<file path="src/rtl/prod_pkg.sv">
// Shared constants and FSM state type for the product stock counter and the LED stage.
package prod_pkg;

    localparam int COUNT_W        = 4;
    localparam int MAX_COUNT_DEF  = 9;
    localparam int INIT_COUNT_DEF = 5;

    typedef enum logic [1:0] {
        ST_IDLE     = 2'd0,
        ST_CHECK    = 2'd1,
        ST_DISPENSE = 2'd2
    } state_t;

    // Add one, holding at the ceiling instead of wrapping.
    function automatic logic [COUNT_W-1:0] sat_inc(input logic [COUNT_W-1:0] v,
                                                   input logic [COUNT_W-1:0] ceil);
        return (v >= ceil) ? ceil : v + 1'b1;
    endfunction

endpackage

</file>
<file path="src/rtl/prod_stock_regfile.sv">
// Per-product 4-bit stock array: saturating increment, guarded decrement, fill-all and one read port.
module prod_stock_regfile
    import prod_pkg::*;
#(
    parameter int NUM_PROD   = 4,
    parameter int SEL_W      = 2,
    parameter int MAX_COUNT  = MAX_COUNT_DEF,
    parameter int INIT_COUNT = INIT_COUNT_DEF
) (
    input  logic               clk,
    input  logic               rst,
    input  logic               i_inc_en,
    input  logic [SEL_W-1:0]   i_inc_idx,
    input  logic               i_dec_en,
    input  logic [SEL_W-1:0]   i_dec_idx,
    input  logic               i_fill_en,
    input  logic [SEL_W-1:0]   i_rd_idx,
    output logic [COUNT_W-1:0] o_rd_data
);

    localparam logic [COUNT_W-1:0] MAX_C  = COUNT_W'(MAX_COUNT);
    localparam logic [COUNT_W-1:0] INIT_C = COUNT_W'(INIT_COUNT);

    logic [COUNT_W-1:0] r_count [NUM_PROD];

    // Indices outside 0..NUM_PROD-1 match no entry, so they never modify state.
    always_ff @(posedge clk or posedge rst) begin
        if (rst) begin
            for (int i = 0; i < NUM_PROD; i++) r_count[i] <= INIT_C;
        end else if (i_fill_en) begin
            for (int i = 0; i < NUM_PROD; i++) r_count[i] <= MAX_C;
        end else begin
            for (int i = 0; i < NUM_PROD; i++) begin
                if (i_dec_en && (i_dec_idx == SEL_W'(i)) && (r_count[i] != '0))
                    r_count[i] <= r_count[i] - 1'b1;
                else if (i_inc_en && (i_inc_idx == SEL_W'(i)))
                    r_count[i] <= sat_inc(r_count[i], MAX_C);
            end
        end
    end

    // An invalid index reads as zero, which the top treats as sold out.
    always_comb begin
        o_rd_data = '0;
        for (int i = 0; i < NUM_PROD; i++)
            if (i_rd_idx == SEL_W'(i)) o_rd_data = r_count[i];
    end

endmodule

</file>
<file path="src/rtl/prod_stock_counter.sv">
// Vending-machine stock tracker: buy/restock FSM, dispense timer and registered display path.
// Optional macro PROD_RESTOCK_ALL_EN adds the restock_all input (fill every product to MAX_COUNT).
module prod_stock_counter
    import prod_pkg::*;
#(
    parameter int NUM_PROD    = 4,
    parameter int SEL_W       = 2,
    parameter int MAX_COUNT   = MAX_COUNT_DEF,
    parameter int INIT_COUNT  = INIT_COUNT_DEF,
    parameter int DISP_CYCLES = 4
) (
    input  logic               clk,
    input  logic               rst,
    input  logic [SEL_W-1:0]   prod_sel,
    input  logic               buy_req,
    input  logic               restock_req,
`ifdef PROD_RESTOCK_ALL_EN
    input  logic               restock_all,
`endif
    output logic [COUNT_W-1:0] prod_count_current,
    output logic               sold_out,
    output logic               busy,
    output logic               buy_ack,
    output logic               buy_nack,
    output logic               dispense,
    output logic [1:0]         dbg_state
);

    localparam int TMR_W = $clog2(DISP_CYCLES + 1);

    state_t             r_state;
    logic [SEL_W-1:0]   r_sel_q;
    logic [TMR_W-1:0]   r_timer;
    logic               r_busy;
    logic               r_ack;
    logic               r_nack;
    logic               r_dispense;
    logic [COUNT_W-1:0] r_disp_count;
    logic               r_sold_out;

    logic [COUNT_W-1:0] w_rd_count;
    logic               w_idle;
    logic               w_fill;
    logic               w_inc;
    logic               w_dec;

    assign w_idle = (r_state == ST_IDLE);
`ifdef PROD_RESTOCK_ALL_EN
    assign w_fill = w_idle && !buy_req && restock_all;
`else
    assign w_fill = 1'b0;
`endif
    assign w_inc  = w_idle && !buy_req && !w_fill && restock_req;
    assign w_dec  = (r_state == ST_CHECK) && r_ack;

    prod_stock_regfile #(
        .NUM_PROD   (NUM_PROD),
        .SEL_W      (SEL_W),
        .MAX_COUNT  (MAX_COUNT),
        .INIT_COUNT (INIT_COUNT)
    ) u_regfile (
        .clk       (clk),
        .rst       (rst),
        .i_inc_en  (w_inc),
        .i_inc_idx (prod_sel),
        .i_dec_en  (w_dec),
        .i_dec_idx (r_sel_q),
        .i_fill_en (w_fill),
        .i_rd_idx  (prod_sel),
        .o_rd_data (w_rd_count)
    );

    // The ack/nack decision is registered on entry to CHECK so the pulse is visible
    // during CHECK; nothing can change count[sel_q] in between, and the
    // decrement itself is applied at the end of CHECK.
    always_ff @(posedge clk or posedge rst) begin
        if (rst) begin
            r_state    <= ST_IDLE;
            r_sel_q    <= '0;
            r_timer    <= '0;
            r_busy     <= 1'b0;
            r_ack      <= 1'b0;
            r_nack     <= 1'b0;
            r_dispense <= 1'b0;
        end else begin
            r_ack  <= 1'b0;
            r_nack <= 1'b0;
            case (r_state)
                ST_IDLE: begin
                    if (buy_req) begin
                        r_sel_q <= prod_sel;
                        r_state <= ST_CHECK;
                        r_busy  <= 1'b1;
                        if (w_rd_count != '0) r_ack  <= 1'b1;
                        else                  r_nack <= 1'b1;
                    end
                end
                ST_CHECK: begin
                    if (r_ack) begin
                        r_timer    <= TMR_W'(DISP_CYCLES);
                        r_dispense <= 1'b1;
                        r_state    <= ST_DISPENSE;
                    end else begin
                        r_busy  <= 1'b0;
                        r_state <= ST_IDLE;
                    end
                end
                ST_DISPENSE: begin
                    if (r_timer == TMR_W'(1)) begin
                        r_timer    <= '0;
                        r_dispense <= 1'b0;
                        r_busy     <= 1'b0;
                        r_state    <= ST_IDLE;
                    end else begin
                        r_timer <= r_timer - 1'b1;
                    end
                end
                default: begin
                    r_timer    <= '0;
                    r_dispense <= 1'b0;
                    r_busy     <= 1'b0;
                    r_state    <= ST_IDLE;
                end
            endcase
        end
    end

    always_ff @(posedge clk or posedge rst) begin
        if (rst) begin
            r_disp_count <= '0;
            r_sold_out   <= 1'b1;
        end else begin
            r_disp_count <= w_rd_count;
            r_sold_out   <= (w_rd_count == '0);
        end
    end

    assign prod_count_current = r_disp_count;
    assign sold_out           = r_sold_out;
    assign busy               = r_busy;
    assign buy_ack            = r_ack;
    assign buy_nack           = r_nack;
    assign dispense           = r_dispense;
    assign dbg_state          = r_state;

endmodule
</file>
<file path="config.mk">
export PLATFORM = ihp-sg13g2
export DESIGN_NAME = prod_stock_counter
export DESIGN_NICKNAME = d
export VERILOG_FILES = /design/src/rtl/prod_pkg.sv /design/src/rtl/prod_stock_regfile.sv /design/src/rtl/prod_stock_counter.sv
export SDC_FILE = /design/constraint.sdc
export NUM_CORES = 1
export LEC_CHECK = 0
export ABC_AREA = 1
export BUFFER_PORTS_ARGS = -buffer_cell sg13g2_buf_4
export CAP_MARGIN = 20
export CORE_MARGIN = 17
export CORE_UTILIZATION = 50
export DETAILED_ROUTE_END_ITERATION = 12
export GPL_ROUTABILITY_DRIVEN = 0
export PLACE_DENSITY = 0.66
export SLEW_MARGIN = 15
export SYNTH_ARGS = -nofsm -noshare
export SYNTH_HDL_FRONTEND = slang
export SYNTH_SLANG_ARGS = --single-unit
</file>
<file path="constraint.sdc">
create_clock -name clk -period 2.04 [get_ports clk]
set_input_delay 0.408 -clock clk [delete_from_list [all_inputs] [get_ports clk]]
set_output_delay 0.408 -clock clk [all_outputs]
set_load 0.01 [all_outputs]
</file>
==> results of run 1 <==
==> report_power, final <==
| group | internal [uW] | switching (uW) |
|---|---|---|
| logic | 284 | 402 |
| clock network | 161 | 131 |
| registers | 1210 | 156 |
| total | 1660 | 689 |
==> cells in the mapped netlist, drive strengths merged <==
master	n	share of area
a21oi	12	0.035
a22oi	1	0.0033
dfrbpq	32	0.48
inv	45	0.076
nand2	58	0.13
nand2b	1	0.0028
nand3	29	0.080
nor2	34	0.075
nor2b	2	0.0055
nor3	6	0.023
o21ai	31	0.085
xnor2	2	0.0088
==> final cells by class <==
cell class                 instances  area [sq um]  area share
clock buffer                       9           131      0.0354
inverter                          45           250      0.0678
multi-input combinational        176          1480       0.401
sequential                        32          1570       0.425
timing repair buffer              20           261      0.0708
==> state kept, by name, indices dropped and copies added (netlist names), 2 cells and up <==
register	flops
prod_count_current	4
u_regfile.r_count	16
r_sel_q	2
dbg_state	2
r_timer	3
==> layout by cell type (no fill, tap or decap) <==
cell      count
a21oi_1      11
a21oi_2       1
a22oi_1       1
buf_1         4
buf_4        25
dfrbpq_1     32
inv_1        44
inv_4         1
nand2_1      55
nand2_2       3
nand2b_1      1
nand3_1      29
nor2_1       34
nor2b_1       2
nor3_1        3
nor3_2        3
o21ai_1      31
xnor2_1       2
==> metal layers <==
layer,vias to the layer above,wire length [microns],global-route usage
Metal4,0,83,0
Metal2,675,2880,0.148
Metal1,890,-,-
Metal5,-,0,0
Metal3,20,2080,0.0854
==> worst reg2reg max path, stage by stage (launching register included) <==
cell and delay, ps:
dfrbpq_1 240, inv_4 40, nand3_1 250, nor3_2 230
nand2_2 130, nand2_1 90, nor2_1 40, a21oi_1 70
==> worst paths after layout <==
| path | startpoint | end | slack, ps | cells past startpoint |
|---|---|---|---|---|
| setup / recovery | dbg_state[1] | u_regfile.r_count[0] | 820 | 7 |
| setup reg to reg | dbg_state[1] | u_regfile.r_count[0] | 820 | 7 |
| max in group asynchronous | rst | u_regfile.r_count[12] | 1030 | 4 |
| min in group asynchronous | rst | prod_count_current[1] | 550 | 2 |
| hold reg to reg | dispense | dispense | 300 | 2 |
| hold / removal | dispense | dispense | 300 | 2 |
==> metrics by stage <==
stage	instances	hold WS, ps	setup WS, ps	cell area [sq um]	power, uW
after floorplan	253	278	870	3300	1830
after global placement	273	292	763	3560	2070
after detailed placement	273	291	759	3560	2070
after CTS	282	303	823	3690	2370
after global routing	282	329	677	3690	2520
final	282	300	823	3690	2350
==> logic make-up after synthesis <==
group                     count (synthesis)  synth area share
xor gates and xnor gates                  2           0.00880
buffers and inverters                    45            0.0759
AOI/OAI and AO/OA                        44             0.123
DFF                                      32             0.475
and+or+nand+nor                         130             0.317
==> flow_summary.json, run 1 <==
{
  "outcome": "completed",
  "die_y_microns": 115,
  "power_density_mw_per_mm2": 636,
  "io_pins": 17,
  "postCtsSetupBuffers": 0,
  "critPathSlowestCell": "nand3_1",
  "cpLargestDelayFamily": "simple AND/OR/NAND/NOR gates",
  "fill_cells": 344,
  "antenna_found_initial": 0,
  "postSynthCellCount": 253,
  "wire_per_inst_microns": 17.9,
  "initial_core_util": 0.541,
  "die-area_sq_mm": 0.0133,
  "drv_slew": 0,
  "critPathKind": "flip-flop to flip-flop",
  "vdd_drop_max_mv": 4.09,
  "port_buffers": 16,
  "drv_fanout": 0,
  "ctsHoldBuffers": 0,
  "finalCritPeriodShare": 0.597,
  "cts_num_sinks": 32,
  "num_rows": 20,
  "numCtsBuffers": 9,
  "ys_ff_latch": 32,
  "cp.required_ps": 2120,
  "clockBufferDepth": 2,
  "period_needed_ps": 1220,
  "clk_pin_slew_ps": 40,
  "nets": 290,
  "drt-total-wl_mm": 5.04,
  "drive_above_1_share": 0.117,
  "drc": 0,
  "antenna_left": 0,
  "grt_pass1_wl_mm": 8.60,
  "drtPass1Iterations": 4,
  "path_cells": "inv_4 > nand3_1 > nor3_2 > nand2_2 > nand2_1 > nor2_1 > a21oi_1",
  "cp.buffers_inverters": 1,
  "finalClockSkew_ps": 2.62,
  "n_tap_cell": 0,
  "post_cts_resized": 0,
  "core_area_sq_mm": 0.00610,
  "start_kind": "flip-flop",
  "cp.arrival_ps": 1300,
  "cts_tree": "done",
  "htree_levels": 3,
  "synth_warnings": 1,
  "hp-class": "flip-flop to flip-flop",
  "critPathCaptureType": "flip-flop",
  "num_vias": 1585,
  "yosysSeqAreaShare": 0.475,
  "viasPerCell": 5.62,
  "drtIter0Drc": 39,
  "gr-usage-all-layers": 0.0563,
  "fin_setup_tns_ps": 0,
  "grt_pass1_vias": 1571,
  "area_growth_pct": 11.9,
  "hold_viol": 0,
  "die_x_microns": 115,
  "insertion_delay_ps": 210,
  "syn_area_sq_mm": 0.00330,
  "dp_hpwl_mm": 4.12,
  "cp_slowest_stage_delay_ps": 250,
  "finalSetupViolations": 0,
  "synth.avg_cell_area_sq_um": 13.0,
  "cp_max_fo": 6,
  "grt_max_degree": 9,
  "synthesis.nets": 259,
  "ys_types": 16,
  "clock-root-buffer": "buf_4",
  "gr-total-overflow": 0,
  "final_util": 0.605,
  "p_leak_uw": 0.165,
  "n_antenna_cell": 0,
  "slew_headroom": 0.886,
  "rsz0062_at_grt": "no",
  "max_freq_ghz": 0.822,
  "tightest_slew_ps": 287,
  "drv_cap": 0
}
No activity file was read; power rests on OpenSTA's default activity.
==> inputs of run 2 (changes only) <==
--- a/config.mk
+++ b/config.mk
@@ -12,7 +12,7 @@
 export CORE_UTILIZATION = 50
 export DETAILED_ROUTE_END_ITERATION = 12
 export GPL_ROUTABILITY_DRIVEN = 0
-export PLACE_DENSITY = 0.66
+export PLACE_DENSITY = 0.69
 export SLEW_MARGIN = 15
 export SYNTH_ARGS = -nofsm -noshare
 export SYNTH_HDL_FRONTEND = slang
==> constraint.sdc (replaced) <==
create_clock -name clk -period 1.1 [get_ports clk]
set_input_delay 0.22 -clock clk [delete_from_list [all_inputs] [get_ports clk]]
set_output_delay 0.22 -clock clk [all_outputs]
set_load 0.01 [all_outputs]
==> flow_summary.json, run 2 (synthesis gave the netlist of run 1 again) <==
{
  "outcome": "completed",
  "start_kind": "flip-flop",
  "r2r_end": "u_regfile.r_count[5]",
  "die_x_microns": 115,
  "largest_register_ffs": 16,
  "power_uw": 4470,
  "finalCritPeriodShare": 0.924,
  "grtUsagemetal2": 0.150,
  "grtUsagemetal3": 0.0914,
  "most-common-layout-cells": "nand2_1 (54), inv_1 (44), nor2_1 (32)",
  "period_needed_ps": 1020,
  "busiest_layer": "Metal2",
  "numCtsBuffers": 9,
  "clock-root-buffer": "buf_4",
  "fin_setup_tns_ps": 0,
  "drtIter0Drc": 147,
  "antenna_left": 0,
  "tightest_slew_ps": 215,
  "n_antenna_cell": 0,
  "cp.arrival_ps": 1120,
  "gr-total-overflow": 0,
  "dp_hpwl_mm": 4.21,
  "drtPass1Iterations": 4,
  "drt-total-wl_mm": 5.39,
  "hold_viol": 0,
  "vdd_drop_max_mv": 11.1,
  "power_density_mw_per_mm2": 1160,
  "drv_fanout": 0,
  "layout_commonest_cell": "nand2_1",
  "r2r_start": "dbg_state[1]",
  "fin_cells": 295,
  "r2r_cells": 8,
  "clockBufferDepth": 2,
  "cts_tree": "done",
  "slew_headroom": 0.914,
  "cp.required_ps": 1200,
  "hold_slack_ps": 187,
  "clk_pin_slew_ps": 40,
  "wire_per_inst_microns": 18.3,
  "drv_slew": 0,
  "hp-class": "input port to flip-flop",
  "initial_core_util": 0.541,
  "crit_end": "u_regfile.r_count[5]",
  "grt_pass1_vias": 1567,
  "die-area_sq_mm": 0.0133,
  "crit_start": "dbg_state[1]",
  "top_register": "u_regfile.r_count",
  "die_y_microns": 115,
  "drv_cap": 0,
  "insertion_delay_ps": 220,
  "critPathKind": "flip-flop to flip-flop",
  "p_leak_uw": 0.157,
  "gr-usage-all-layers": 0.0585,
  "cp_max_fo": 3,
  "max_freq_ghz": 0.984,
  "io_pins": 17,
  "critPathCaptureType": "flip-flop",
  "viasPerCell": 5.74,
  "antenna_found_initial": 0,
  "n_tap_cell": 0,
  "area_growth_pct": 17.2,
  "grt_pass1_wl_mm": 8.77,
  "drive_above_1_share": 0.149,
  "metal4_usage": 0,
  "final_util": 0.634,
  "num_vias": 1694,
  "finalSetupViolations": 0,
  "finalClockSkew_ps": 4.75,
  "grt_max_degree": 9,
  "dp.cells": 281,
  "cts_num_sinks": 32,
  "htree_levels": 3,
  "drc": 0,
  "core_area_sq_mm": 0.00610,
  "num_rows": 20,
  "r2r_setup_slack_ps": 80,
  "port_buffers": 16,
  "nets": 303
}
[run 2: power by group]
part           total [uW]  switching (uW)  internal (uW)
registers            2550             293           2260
clock network         561             263            298
logic                1360             786            573
[run 2: worst min path at each step]
stage / from / slack [ps] / endpoint / cells after the start
floorplan: u_regfile.r_count[12] / 280 / u_regfile.r_count[12] / 2
global placement: busy / 290 / busy / 2
detailed placement: busy / 280 / busy / 2
CTS: prod_sel[0] / 170 / r_sel_q[0] / 3
global route: prod_sel[0] / 170 / r_sel_q[0] / 3
finish: prod_sel[0] / 190 / r_sel_q[0] / 3
[run 2: worst max-delay path, stage by stage, from the launching register on]
cell	delay, ps
dfrbpq_2	210
nor2_2	80
nand3_1	170
buf_1	120
nor2_2	90
inv_1	60
o21ai_1	90
nand2_1	70
nand2_1	40
[run 2: stage by stage]
stage	setup slack, ps	area [sq um]
3_5_place_dp	16.9	3670
5_1_grt	-14.1	3860
3_3_place_gp	22.6	3670
2_1_floorplan	89.4	3300
6_report	83.4	3860
4_1_cts	8.24	3800
[run 2: timing repair]
action | in CTS | in global routing
endpoints found under the setup margin | 0 | 13
gates resized for setup | 0 | 7
hold buffers | 0 | 0
setup buffers | 0 | 5
[run 2: routing by layer]
metal,vias to the layer above,wire (microns)
Metal5,-,0
Metal3,41,2350
Metal2,735,2900
Metal4,0,147
Metal1,918,-
[run 2: layout make-up]
| cell class | instances | area [sq um] |
|---|---|---|
| Timing Repair Buffer | 33 | 414 |
| Clock buffer | 9 | 131 |
| Sequential cell | 32 | 1570 |
| Multi-Input combinational cell | 176 | 1500 |
| Fill cell | 338 | 2230 |
| Inverter | 45 | 250 |
==> inputs of run 3 (changes only) <==
--- a/config.mk
+++ b/config.mk
@@ -5,7 +5,6 @@
 export SDC_FILE = /design/constraint.sdc
 export NUM_CORES = 1
 export LEC_CHECK = 0
-export ABC_AREA = 1
 export BUFFER_PORTS_ARGS = -buffer_cell sg13g2_buf_4
 export CAP_MARGIN = 20
 export CORE_MARGIN = 17
==> flow_summary.json, run 3 <==
{
  "yosysSeqAreaShare": 0.459,
  "antenna_found_initial": 0,
  "power_density_mw_per_mm2": 1020,
  "io_pins": 17,
  "finalCritPeriodShare": 1.01,
  "tightest_slew_ps": 225,
  "most-common-layout-cells": "buf_1 (35), dfrbpq_1 (30), buf_4 (28)",
  "dp_hpwl_mm": 4.97,
  "pre_cts_ws_ps": -78.4,
  "clockBufferDepth": 2,
  "grt_pass1_wl_mm": 10.3,
  "ctsHoldBuffers": 0,
  "fin_ws_ps": -7.73,
  "drv_cap": 0,
  "antenna_left": 0,
  "drive_above_1_share": 0.160,
  "ys_ff_latch": 32,
  "initial_core_util": 0.525,
  "violations": "negative setup slack",
  "finalSetupViolations": 1,
  "die-area_sq_mm": 0.0136,
  "top_register": "u_regfile.r_count",
  "p_leak_uw": 0.180,
  "hp-class": "input port to flip-flop",
  "slew_headroom": 0.910,
  "power_uw": 4140,
  "cts_tree": "done",
  "cp.arrival_ps": 1190,
  "finalClockSkew_ps": 2.95,
  "start_kind": "flip-flop",
  "syn_area_sq_mm": 0.00342,
  "num_rows": 21,
  "n_tap_cell": 0,
  "fin_area_sq_mm": 0.00406,
  "max_freq_ghz": 0.903,
  "period_needed_ps": 1110,
  "die_x_microns": 117,
  "yosys.cell_count.top_type": "dfrbpq_1",
  "synth_common_cells": "dfrbpq_1 (32), o21ai_1 (25), inv_1 (21)",
  "drt-total-wl_mm": 6.33,
  "place_area_sq_mm": 0.00383,
  "drv_fanout": 0,
  "synthFlopType": "dfrbpq_1",
  "ys_top_cells_by_area": "dfrbpq_1 (46%), o21ai_1 (6.6%), a21oi_1 (4.8%)",
  "die_y_microns": 117,
  "synth_top_cell_by_area": "dfrbpq_1",
  "port_buffers": 16,
  "vdd_drop_max_mv": 5.98,
  "layout_commonest_cell": "buf_1",
  "htree_levels": 3,
  "hold_viol": 0,
  "wire_per_inst_microns": 22.5,
  "postSynthCellCount": 223,
  "insertion_delay_ps": 220,
  "core_area_sq_mm": 0.00652,
  "numCtsBuffers": 9,
  "critPathKind": "flip-flop to flip-flop",
  "cp.required_ps": 1180,
  "synthesis.nets": 229,
  "grt_max_degree": 9,
  "hold_slack_ps": 176,
  "drtIter0Drc": 112,
  "num_vias": 1801,
  "grt_pass1_vias": 1715,
  "rsz0062_at_grt": "yes",
  "fin_setup_tns_ps": -7.73,
  "ys_types": 30,
  "cp_max_fo": 4,
  "clk_pin_slew_ps": 40,
  "drv_slew": 0,
  "synth_warnings": 1,
  "gr-total-overflow": 0,
  "drtPass1Iterations": 4,
  "outcome": "complete, but fails checks",
  "largest_register_ffs": 16,
  "viasPerCell": 6.41,
  "clock-root-buffer": "buf_4",
  "synth.avg_cell_area_sq_um": 15.3,
  "nets": 282,
  "n_antenna_cell": 0,
  "drc": 0,
  "gr-usage-all-layers": 0.0675,
  "synth.top_cell.area_share": 0.459,
  "cts_num_sinks": 32,
  "area_growth_pct": 18.8,
  "critPathCaptureType": "flip-flop"
}
==> run 3: changes by cell type after synthesis, moves of 7 or more <==
cell,previous run,this run
nand3_1,29,13
nor2_1,34,17
inv_1,44,21
nand2_1,55,16
a21oi_1,11,18
nor3_1,3,11
buf_1,0,9
==> run 3: final cells by class <==
class,count,area (sq um)
timing repair buffer,56,575
multi-input combinational,156,1620
inverter,21,114
fill,330,2450
sequential,32,1570
clock buffer,16,181
==> run 3: cells by family after synthesis <==
family | count (synthesis) | share of synthesized area
mux | 5 | 0.0499
buf+inv | 35 | 0.0717
simple gates | 98 | 0.266
compound gates | 53 | 0.153
flops | 32 | 0.459
==> run 3: path summary, 6_finish.rpt <==
kind / startpoint / to / slack [ps] / cells past startpoint
setup / recovery: dbg_state[1] / u_regfile.r_count[14] / -8 / 6
hold / removal: buy_req / buy_nack / 180 / 3
setup reg to reg: dbg_state[1] / u_regfile.r_count[14] / -8 / 6
hold reg to reg: busy / busy / 310 / 2
max in group asynchronous: rst / dispense / 530 / 3
min in group asynchronous: rst / r_sel_q[1] / 390 / 2
==> run 3: metrics by stage <==
step	utilization	cells
3_5_place_dp	0.588	261
3_3_place_gp	0.588	261
6_report	0.623	281
5_1_grt	0.623	281
2_1_floorplan	-	223
4_1_cts	0.622	282
==> run 3: power by group <==
group,internal (uW),total [uW],switching [uW]
Clock,370,651,281
Combinational,531,1180,654
Sequential,2060,2300,239
==> run 3: what timing repair did <==
action                                  4_1_cts  5_1_grt
resized for setup                             3        5
endpoints found under the setup margin        3       11
setup buffers                                 6        0
pin swaps                                     4        6
==> run 3: worst max-delay path: stages (launching register included) <==
cell	delay, ps
dfrbpq_2	190
nand3b_1	150
buf_2	130
nor3_1	170
nand4_1	150
a21oi_1	120
a221oi_1	70
==> run 3: per-layer routing <==
metal | GRT usage | vias to the layer above | wire length (microns)
Metal1 | - | 931 | -
Metal2 | 0.191 | 807 | 3450
Metal3 | 0.0920 | 63 | 2550
Metal4 | 0 | 0 | 328
Metal5 | 0 | - | 0
